$ cat config.mk
export PLATFORM = asap7
export DESIGN_NAME = bus_traffic_master
export DESIGN_NICKNAME = d
export VERILOG_FILES = /design/src/rtl/bus_traffic_pkg.sv /design/src/rtl/bus_pattern_gen.sv /design/src/rtl/bus_traffic_master.sv
export SDC_FILE = /design/constraint.sdc
export NUM_CORES = 1
export LEC_CHECK = 0
export BUFFER_PORTS_ARGS = -buffer_cell BUFx2_ASAP7_75t_R
export CAP_MARGIN = 25
export CORE_UTILIZATION = 56
export CORNER = TC
export DETAILED_ROUTE_END_ITERATION = 10
export GPL_ROUTABILITY_DRIVEN = 0
export HOLD_SLACK_MARGIN = 10.0
export PLACE_DENSITY = 0.81
export SYNTH_ARGS = -nofsm -noshare
export SYNTH_HDL_FRONTEND = slang
export SYNTH_SLANG_ARGS = --single-unit
$ cat constraint.sdc
# times in ps, capacitances in fF
create_clock -name clk -period 460 [get_ports clk]
set_clock_uncertainty 5 [all_clocks]
set_input_delay 92 -clock clk [delete_from_list [all_inputs] [get_ports clk]]
set_output_delay 92 -clock clk [all_outputs]
set_load 0.5 [all_outputs]
$ cat src/rtl/bus_traffic_pkg.sv
// Shared definitions for the bus traffic master.
//   state_t           : transaction sequencer states
//   MODE_ALT/WR/RD    : command pattern selectors for the MODE parameter
//   CMD_RD/CMD_WR     : encodings driven on the cmd handshake line
package bus_traffic_pkg;

  typedef enum logic [2:0] {
    IDLE,
    SETUP,
    REQ,
    RELEASE,
    NEXT,
    DONE
  } state_t;

  localparam int unsigned MODE_ALT = 0;
  localparam int unsigned MODE_WR  = 1;
  localparam int unsigned MODE_RD  = 2;

  localparam logic CMD_RD = 1'b0;
  localparam logic CMD_WR = 1'b1;

endpackage

$ cat src/rtl/bus_pattern_gen.sv
// Address / data / command pattern source for transaction index k.
//   clk, rst : clock, synchronous active-high reset
//   clear    : restart the pattern at k = 0
//   advance  : step to k + 1
//   addr     : {k[1], k*(ADDR_STEP>>SHIFT)} truncated to ADDR_W
//   wdata    : k*DATA_STEP on writes, 0 on reads
//   cmd      : read/write selection for k according to MODE
module bus_pattern_gen
  import bus_traffic_pkg::*;
#(
  parameter int          ADDR_W    = 32,
  parameter int          DATA_W    = 32,
  parameter logic [31:0] ADDR_STEP = 32'hCE2,
  parameter int unsigned SHIFT     = 0,
  parameter logic [31:0] DATA_STEP = 32'h345,
  parameter int unsigned MODE      = MODE_ALT
) (
  input  logic              clk,
  input  logic              rst,
  input  logic              clear,
  input  logic              advance,
  output logic [ADDR_W-1:0] addr,
  output logic [DATA_W-1:0] wdata,
  output logic              cmd
);

  localparam logic [ADDR_W-2:0] ADDR_INC = (ADDR_W-1)'(ADDR_STEP >> SHIFT);
  localparam logic [DATA_W-1:0] DATA_INC = DATA_W'(DATA_STEP);

  // Only k[1:0] ever reaches the outputs, so the index is kept modulo 4.
  logic [1:0]        k;
  // The address MSB comes from k[1], so the accumulator is one bit narrower.
  logic [ADDR_W-2:0] addr_acc;
  logic [DATA_W-1:0] data_acc;

  always_ff @(posedge clk) begin
    if (rst || clear) begin
      k        <= '0;
      addr_acc <= '0;
      data_acc <= '0;
    end else if (advance) begin
      k        <= k + 2'd1;
      addr_acc <= addr_acc + ADDR_INC;
      data_acc <= data_acc + DATA_INC;
    end
  end

  // MODE=3 (and anything else unrecognised) falls back to alternating.
  always_comb begin
    cmd = k[0];
    if (MODE == MODE_WR) begin
      cmd = CMD_WR;
    end else if (MODE == MODE_RD) begin
      cmd = CMD_RD;
    end
  end

  assign addr  = {k[1], addr_acc};
  assign wdata = (cmd == CMD_WR) ? data_acc : '0;

endmodule

$ cat src/rtl/bus_traffic_master.sv
// Programmable four-phase req/ack bus master for bus-level stress benches.
// Issues NUM_TXN (or, with 0, an unbounded stream until stop) reads/writes
// with generated address and data patterns, captures read data and reports
// completion, timeouts and the number of finished transactions.
//   clk, rst  : clock, synchronous active-high reset
//   start     : one-cycle pulse, starts a run from idle
//   stop      : finish the current transaction, then end the run
//   ack/rdata : slave handshake and read data (valid while ack = 1)
//   req/cmd/addr/wdata : request, 1 = write, address, write data
//   busy/done : run in progress, one-cycle end-of-run pulse
//   err       : sticky timeout flag, cleared by start
//   rd_valid/rd_data : one-cycle capture pulse and captured read data
//   txn_cnt   : completed transactions in this run
module bus_traffic_master
  import bus_traffic_pkg::*;
#(
  parameter int          ADDR_W    = 32,
  parameter int          DATA_W    = 32,
  parameter logic [31:0] ADDR_STEP = 32'hCE2,
  parameter int unsigned SHIFT     = 0,
  parameter logic [31:0] DATA_STEP = 32'h345,
  parameter int unsigned NUM_TXN   = 4,
  parameter int unsigned MODE      = MODE_ALT,
  parameter int unsigned TIMEOUT   = 16
) (
  input  logic              clk,
  input  logic              rst,
  input  logic              start,
  input  logic              stop,
  input  logic              ack,
  input  logic [DATA_W-1:0] rdata,
  output logic              req,
  output logic              cmd,
  output logic [ADDR_W-1:0] addr,
  output logic [DATA_W-1:0] wdata,
  output logic              busy,
  output logic              done,
  output logic              err,
  output logic              rd_valid,
  output logic [DATA_W-1:0] rd_data,
  output logic [15:0]       txn_cnt
);

  localparam logic [31:0] TMO_LAST = 32'(TIMEOUT - 1);
  localparam logic [15:0] TXN_LAST = 16'(NUM_TXN - 1);

  state_t            state;
  state_t            state_next;
  logic [31:0]       tmo_cnt;
  logic              tmo_hit;
  logic              timeout;
  logic              stop_lat;
  logic              last_txn;
  logic              drive;
  logic              gen_clear;
  logic              gen_advance;
  logic              rd_hit;
  logic [ADDR_W-1:0] gen_addr;
  logic [DATA_W-1:0] gen_wdata;
  logic              gen_cmd;

  bus_pattern_gen #(
    .ADDR_W    (ADDR_W),
    .DATA_W    (DATA_W),
    .ADDR_STEP (ADDR_STEP),
    .SHIFT     (SHIFT),
    .DATA_STEP (DATA_STEP),
    .MODE      (MODE)
  ) u_pattern (
    .clk     (clk),
    .rst     (rst),
    .clear   (gen_clear),
    .advance (gen_advance),
    .addr    (gen_addr),
    .wdata   (gen_wdata),
    .cmd     (gen_cmd)
  );

  // tmo_cnt counts cycles already spent in the current REQ/RELEASE visit,
  // so hitting TIMEOUT-1 here means this is the TIMEOUT-th waiting cycle.
  assign tmo_hit     = (TIMEOUT != 0) && (tmo_cnt == TMO_LAST);
  assign last_txn    = (NUM_TXN != 0) && (txn_cnt == TXN_LAST);
  assign gen_clear   = (state == IDLE) && start;
  assign gen_advance = (state == NEXT);
  assign rd_hit      = (state == REQ) && ack && (gen_cmd == CMD_RD);

  always_comb begin
    state_next = state;
    req        = 1'b0;
    busy       = 1'b1;
    done       = 1'b0;
    drive      = 1'b1;
    timeout    = 1'b0;
    unique case (state)
      IDLE: begin
        busy  = 1'b0;
        drive = 1'b0;
        if (start) state_next = SETUP;
      end
      SETUP: state_next = REQ;
      REQ: begin
        req = 1'b1;
        if (ack) begin
          state_next = RELEASE;
        end else if (tmo_hit) begin
          timeout    = 1'b1;
          state_next = DONE;
        end
      end
      RELEASE: begin
        if (!ack) begin
          state_next = NEXT;
        end else if (tmo_hit) begin
          timeout    = 1'b1;
          state_next = DONE;
        end
      end
      NEXT: begin
        if (last_txn || stop_lat || stop) state_next = DONE;
        else                              state_next = SETUP;
      end
      DONE: begin
        drive      = 1'b0;
        done       = 1'b1;
        state_next = IDLE;
      end
      default: state_next = IDLE;
    endcase
  end

  always_ff @(posedge clk) begin
    if (rst) begin
      state    <= IDLE;
      tmo_cnt  <= '0;
      stop_lat <= 1'b0;
      err      <= 1'b0;
      txn_cnt  <= '0;
      rd_valid <= 1'b0;
      rd_data  <= '0;
    end else begin
      state <= state_next;

      if (state_next != state)                 tmo_cnt <= '0;
      else if (state == REQ || state == RELEASE) tmo_cnt <= tmo_cnt + 32'd1;

      if (state == IDLE) stop_lat <= 1'b0;
      else if (stop)     stop_lat <= 1'b1;

      if (gen_clear) begin
        err     <= 1'b0;
        txn_cnt <= '0;
      end else begin
        if (timeout)     err     <= 1'b1;
        if (gen_advance) txn_cnt <= txn_cnt + 16'd1;
      end

      rd_valid <= rd_hit;
      if (rd_hit) rd_data <= rdata;
    end
  end

  // Pattern outputs are only presented while a transaction is in flight,
  // which keeps them at zero in IDLE/DONE and straight after reset.
  assign cmd   = drive ? gen_cmd   : 1'b0;
  assign addr  = drive ? gen_addr  : '0;
  assign wdata = drive ? gen_wdata : '0;

endmodule
==> metrics, run 1 <==
Hold Fails Final Rpt 0; DR vias/cell 6.87; count of antenna-violating nets left after detailed routing 0; root buffer cell BUFx4_ASAP7_75t_R; final HPWL from detailed placement 1360 um; Total Neg Setup Slack 0 ps; transition time of the tightest slew-check pin 123 ps; Worst Path Arrival 344 ps; DRC violations left 0; I/O pin total 155; Core Footprint 184 sq um; total number of yosys warnings 1; total count of max-transition violations in the final report 0; floorplan die width 15.7 um; min Tclk post-route 441 ps; number of sinks driven by the clock tree 150; DR WL/cell 1.80 um; count of state elements after synthesis 150; worst-path cell chain INVx2 -> AND3x1 -> OR2x4 -> BUFx6f -> NOR2x1 -> BUFx2; run status completed; final non-filler cell total 1043; total grt overflow 0; CTS tree built; final design instance area without fill 123 sq um; headroom to the max-slew limit 61.7%; commonest non-fill, non-tap cell in the layout BUFx2_ASAP7_75t_R; vias after detailed routing 7165; antenna cells 0; Yosys top cell area share 41.7%; number of unique standard cell types used by synthesis 28; number of core rows 50; Leakage Power 0.123 uW; Buf+Inv Stages, Crit Path 3; Worst Setup Start Kind flip-flop; Die Y 15.7 um; Initial DRC Count 246; largest cells by area after synthesis DFFHQNx1_ASAP7_75t_R, XOR2x2_ASAP7_75t_R, NOR2x1_ASAP7_75t_R; final-stage net count 969; clock slew at reported path FFs 15 ps; standard cell with the maximum stage delay on the critical path DFFHQNx2_ASAP7_75t_R; post-place instance area 117 sq um; cell area after technology mapping 105 sq um; H-Tree Level Count 4; wire length of the first global-routing pass 3030 um; commonest non-fill, non-tap cells in the layout BUFx2_ASAP7_75t_R, DFFHQNx1_ASAP7_75t_R, NOR2x1_ASAP7_75t_R; Placed Cells 1012; highest attainable clock frequency 2.27 GHz; total power per unit cell area 7170 nW/um^2; worst slack at placement 69.8 ps; post-synthesis net count 831; number of clock buffers inserted by TritonCTS 17; maximum number of pins on one net before global-route repair 66; number of global-route vias before repair 6619; total length of routed wires 1870 um; instance count of the mapped netlist 794; biggest cell delay along the critical path 78 ps; required time of the critical path 363 ps; largest area contributor in the netlist DFFHQNx1_ASAP7_75t_R; Overall Global Routing Usage 9.25%; sequential fraction of the synthesis area 41.7%; category of the critical setup timing path reg -> out; router iterations before antenna repair 3; maximum fanout count along the critical path 20; max-capacitance violation count 0; area enclosed by the die boundary 246 sq um; number of buffers added on ports 153; insertion delay of the later-clocked pin in the worst-skew pair 84 ps; area occupied by multi-input gates 55.0 sq um; area used by sequential logic in the layout 43.8 sq um; maximum buffer depth of the clock tree 2; cell class contributing the biggest share of worst-path delay simple AND/OR/NAND/NOR gates; slack of the critical path 18.9 ps; number of failing setup endpoints in the final timing report 0; nature of the critical path endpoint output port; worst voltage drop across the vdd grid 0.00319 V; layout cell share with drive strength beyond 1 40.1%; hold slack final 24.8 ps; path type of the worst min-delay path in -> reg; share of the clock period used by the worst path 95.9%; Mapped Avg Cell Area 0.132 sq um; synthesis-to-finish area growth 17.3%; unrepaired setup endpoints after global routing false; Initial Util 57.1%; fillers 953
-- final timing paths --
path                    from           to  slack, ps  depth (start not counted)
hold reg to reg          err          err         48                          1
setup reg to reg  tmo_cnt[6]  tmo_cnt[31]         65                          6
setup / recovery    state[0]     addr[21]         19                          6
hold / removal           rst     rd_valid         25                          2
-- routing by layer --
layer / wire [um] / vias to the layer above / global-route usage [%]
M5: 66 / 0 / 2.65
M1: - / 2961 / -
M4: 208 / 78 / 4.23
M6: 0 / 0 / 0
M3: 833 / 370 / 16.8
M7: 0 / - / 0
M2: 765 / 3756 / 21.8
-- cells in the mapped netlist (all sizes together) --
master / number
AO211: 2
TIELO: 1
INV: 64
OA211: 34
AND2: 58
BUF: 45
OA22: 1
OAI21: 29
OR5: 19
AND4: 13
OR4: 32
NAND2: 58
AOI21: 6
AO21: 11
OR2: 17
AO32: 1
OA21: 11
AOI211: 1
XOR2: 43
DFFHQN: 150
NOR2: 68
XNOR2: 14
AND5: 3
AND3: 65
MAJ: 1
OR3: 46
NAND3: 1
-- registers in the layout (all words and copies together), names as in the netlist --
signal              cells
rd_data                32
txn_cnt                16
rd_valid                1
u_pattern.k             2
u_pattern.addr_acc     30
stop_lat                1
err                     1
u_pattern.data_acc     32
state                   3
tmo_cnt                32
-- worst reg2reg max path, stage by stage, from the launching register on --
cell	delay, ps
DFFHQNx1_ASAP7_75t_R	70
OR5x1_ASAP7_75t_R	62
OR5x1_ASAP7_75t_R	71
OR5x1_ASAP7_75t_R	66
OR5x1_ASAP7_75t_R	53
XOR2x2_ASAP7_75t_R	36
AND2x4_ASAP7_75t_R	18
-- area by class of cell --
cell class	count	share of cell area, %
multi-input cells	534	44.7
flip-flops and latches	150	35.6
repair buffers	164	10.1
clock buffers	28	4.77
well taps	100	2.37
inverters	64	2.29
clock inverters	2	0.119
tie cells	1	0.0356
-- metrics by stage --
step	power, uW	util, %
floorplan	468	-
global placement	484	63.6
detailed placement	484	63.6
CTS	887	66.9
global route	901	66.9
finish	882	66.9
-- timing repair --
item | 4_1_cts | 5_1_grt
gates resized for setup | 3 | 1
hold buffers | 0 | 0
setup buffers | 0 | 1
cloned | 0 | 0
endpoints found under the setup margin | 20 | 37
-- logic make-up after synthesis --
| family | after synthesis | synth area share, % |
|---|---|---|
| simple gates | 380 | 33.1 |
| flops | 150 | 41.7 |
| buf+inv | 109 | 5.80 |
| compound gates | 96 | 10.5 |
| xor+xnor | 57 | 8.72 |
| fa+ha+maj | 1 | 0.125 |
| other cells | 1 | 0.0417 |
-- report_power, final --
part	leakage [uW]	switching [uW]	internal (uW)
Combinational	0.0815	37.6	29.6
Sequential	0.0330	5.91	399
Clock	0.00897	144	266
Total	0.123	187	695
No activity file was read; power rests on OpenSTA's default activity.
==> run 2: changes to the inputs <==
--- a/config.mk
+++ b/config.mk
@@ -5,14 +5,15 @@
 export SDC_FILE = /design/constraint.sdc
 export NUM_CORES = 1
 export LEC_CHECK = 0
+export ABC_AREA = 1
 export BUFFER_PORTS_ARGS = -buffer_cell BUFx2_ASAP7_75t_R
 export CAP_MARGIN = 25
-export CORE_UTILIZATION = 56
+export CORE_UTILIZATION = 58
 export CORNER = TC
 export DETAILED_ROUTE_END_ITERATION = 10
 export GPL_ROUTABILITY_DRIVEN = 0
 export HOLD_SLACK_MARGIN = 10.0
-export PLACE_DENSITY = 0.81
+export PLACE_DENSITY = 0.83
 export SYNTH_ARGS = -nofsm -noshare
 export SYNTH_HDL_FRONTEND = slang
 export SYNTH_SLANG_ARGS = --single-unit
==> metrics, run 2 <==
run status completed (unchanged); design internal power 633 uW (was 695 uW); DR WL/cell 1.75 um (was 1.80 um); Clock power frac 40.7% (was 46.4%); biggest cell delay along the critical path 78 ps (about the same); total length of routed wires 2330 um (was 1870 um); Worst Path Arrival 343 ps (was 344 ps); number of buffers added on ports 153 (unchanged); post-synthesis net count 1102 (was 831); cell class contributing the biggest share of worst-path delay buffers and inverters (was simple AND/OR/NAND/NOR gates); count of state elements after synthesis 150 (unchanged); Core Footprint 213 sq um (was 184 sq um); count leader, synth INVx1_ASAP7_75t_R (was DFFHQNx1_ASAP7_75t_R); instance count of the mapped netlist 1065 (was 794); synthesis-to-finish area growth 14.5% (was 17.3%); count of antenna-violating nets left after detailed routing 0 (unchanged); Initial DRC Count 243 (was 246); Buf+Inv Stages, Crit Path 3 (unchanged); Overall Global Routing Usage 10.1% (was 9.25%); commonest non-fill, non-tap cells in the layout INVx1_ASAP7_75t_R, BUFx2_ASAP7_75t_R, DFFHQNx1_ASAP7_75t_R (was BUFx2_ASAP7_75t_R, DFFHQNx1_ASAP7_75t_R, NOR2x1_ASAP7_75t_R); Switch Pwr 251 uW (was 187 uW); DRC violations left 0 (unchanged); Combinational Power Share 12.8% (was 7.6%); standard cell with the maximum stage delay on the critical path DFFHQNx2_ASAP7_75t_R (unchanged); post-place instance area 137 sq um (was 117 sq um); transition time of the tightest slew-check pin 232 ps (was 123 ps); M4 WL 183 um (was 208 um); cell types with the highest counts after synthesis INVx1_ASAP7_75t_R, DFFHQNx1_ASAP7_75t_R, NAND2x1_ASAP7_75t_R (was DFFHQNx1_ASAP7_75t_R, NOR2x1_ASAP7_75t_R, AND3x1_ASAP7_75t_R); cell area after technology mapping 125 sq um (was 105 sq um); area enclosed by the die boundary 279 sq um (was 246 sq um); fraction of registers with async set/reset 0% (unchanged); antenna cells 0 (unchanged); number of core rows 54 (was 50); clock slew at reported path FFs 16 ps (was 15 ps); fillers 1130 (was 953); category of the critical setup timing path reg -> out (unchanged); number of unique standard cell types used by synthesis 36 (was 28); Tot Pwr 885 uW (was 882 uW); min Tclk post-route 440 ps (was 441 ps); number of clock buffers inserted by TritonCTS 17 (unchanged); WL M3 1140 um (was 833 um); Mapped Avg Cell Area 0.118 sq um (was 0.132 sq um); CTS tree built (unchanged); Yosys top cell area share 34.9% (was 41.7%); M4 Use GR 2.86% (was 4.23%); top_reg_cell synth DFFHQNx1_ASAP7_75t_R (unchanged); switching part of the total 28.4% (was 21.2%); M3 Resource Use GR 20.5% (was 16.8%); proportion of power drawn by flip-flops and latches 46.5% (was 45.9%); DR vias/cell 6.73 (was 6.87); largest area contributor in the netlist DFFHQNx1_ASAP7_75t_R (unchanged); maximum number of pins on one net before global-route repair 66 (unchanged); worst-path cell chain INVx2 -> AND3x1 -> NOR2x1 -> BUFx8 -> AND2x2 -> BUFx2 (was INVx2 -> AND3x1 -> OR2x4 -> BUFx6f -> NOR2x1 -> BUFx2); length of routed wiring on M2 898 um (was 765 um); commonest non-fill, non-tap cell in the layout INVx1_ASAP7_75t_R (was BUFx2_ASAP7_75t_R); layout cell share with drive strength beyond 1 31.6% (was 40.1%); worst voltage drop across the vdd grid 0.00274 V (was 0.00319 V); router iterations before antenna repair 4 (was 3); Placed Cells 1295 (was 1012); wire length of the first global-routing pass 3780 um (was 3030 um); sequential fraction of the synthesis area 34.9% (was 41.7%); share of the clock period used by the worst path 95.6% (was 95.9%); largest cells by area after synthesis DFFHQNx1_ASAP7_75t_R, NAND2x1_ASAP7_75t_R, AND3x1_ASAP7_75t_R (was DFFHQNx1_ASAP7_75t_R, XOR2x2_ASAP7_75t_R, NOR2x1_ASAP7_75t_R); Leakage Power 0.134 uW (was 0.123 uW); slack of the critical path 20.0 ps (was 18.9 ps); H-Tree Level Count 4 (unchanged); number of failing setup endpoints in the final timing report 0 (unchanged); worst slack at placement 87.4 ps (was 69.8 ps); floorplan die width 16.7 um (was 15.7 um); highest attainable clock frequency 2.27 GHz (about the same); maximum fanout count along the critical path 64 (was 20); final design instance area without fill 144 sq um (was 123 sq um); total number of yosys warnings 1 (unchanged); path type of the worst min-delay path in -> reg (unchanged); final-stage net count 1246 (was 969); number of global-route vias before repair 8264 (was 6619); required time of the critical path 363 ps (about the same); vias after detailed routing 8949 (was 7165); final non-filler cell total 1330 (was 1043); Total Neg Setup Slack 0 ps (unchanged); Die Y 16.7 um (was 15.7 um); M2 routing resource usage after global routing 22.4% (was 21.8%); number of sinks driven by the clock tree 150 (unchanged); Worst Setup Start Kind flip-flop (unchanged); most heavily used metal layer in global routing M2 (unchanged); Hold Fails Final Rpt 0 (unchanged); nature of the critical path endpoint output port (unchanged); maximum buffer depth of the clock tree 2 (unchanged); total grt overflow 0 (unchanged); unrepaired setup endpoints after global routing false (unchanged); max-capacitance violation count 0 (unchanged); final HPWL from detailed placement 1740 um (was 1360 um); root buffer cell BUFx4_ASAP7_75t_R (unchanged); biggest regs rd_data: 32 flops, tmo_cnt: 32 flops, u_pattern.data_acc: 32 flops (unchanged); headroom to the max-slew limit 27.4% (was 61.7%); total power per unit cell area 6160 nW/um^2 (was 7170 nW/um^2); total count of max-transition violations in the final report 0 (unchanged); I/O pin total 155 (unchanged); insertion delay of the later-clocked pin in the worst-skew pair 90 ps (was 84 ps); Initial Util 58.8% (was 57.1%)
[run 2: area by class of cell]
class                           instances  area, sq um  area share (%)
Clock inverter                         13         2.19            1.52
Sequential cell                       150         43.8            30.5
Clock buffer                           19         3.78            2.63
Multi-Input combinational cell        683         69.8            48.6
Inverter                              191         8.47            5.90
Timing Repair Buffer                  165         12.4            8.64
Tie cell                                1       0.0437          0.0305
Tap cell                              108         3.15            2.19
[run 2: worst paths after layout]
path | from | to | slack (ps) | cells after the start
worst min-delay path | rst | state[2] | 23 | 2
worst min register to register | u_pattern.data_acc[25] | u_pattern.data_acc[25] | 54 | 1
worst max register to register | state[1] | tmo_cnt[30] | 66 | 11
worst max-delay path | state[0] | addr[27] | 20 | 6
[run 2: logic make-up after synthesis]
kind of cell	share of synthesized area [%]
DFF	34.9
buffers and inverters	9.51
and+or+nand+nor	37.5
AOI/OAI and AO/OA	15.8
other	0.0349
xor gates and xnor gates	2.30
[run 2: metal layers]
metal	vias to the layer above	part of all wire [%]
M5	0	4.3
M4	110	7.9
M6	0	0
M2	4708	39
M7	-	0
M3	444	49
M1	3687	-
[run 2: metrics by stage]
| step | util, % | hold slack [ps] |
|---|---|---|
| 2_1_floorplan | - | 50.5 |
| 3_3_place_gp | 64.3 | 52.0 |
| 3_5_place_dp | 64.3 | 53.4 |
| 4_1_cts | 67.1 | 22.1 |
| 5_1_grt | 67.3 | 19.5 |
| 6_report | 67.3 | 22.9 |
[run 2: power groups by stage]
stage,sequential (uW),clock (uW),combinational [uW]
floorplan,424,0,95.0
global placement,424,0,111
detailed placement,425,0,112
CTS,411,362,112
global route,411,373,120
finish,411,360,114
[run 2: repair_timing]
action	4_1_cts	5_1_grt
hold buffers	0	0
endpoints found under the hold margin	0	0
endpoints found under the setup margin	0	64
setup buffers	0	3
gates resized for setup	0	5
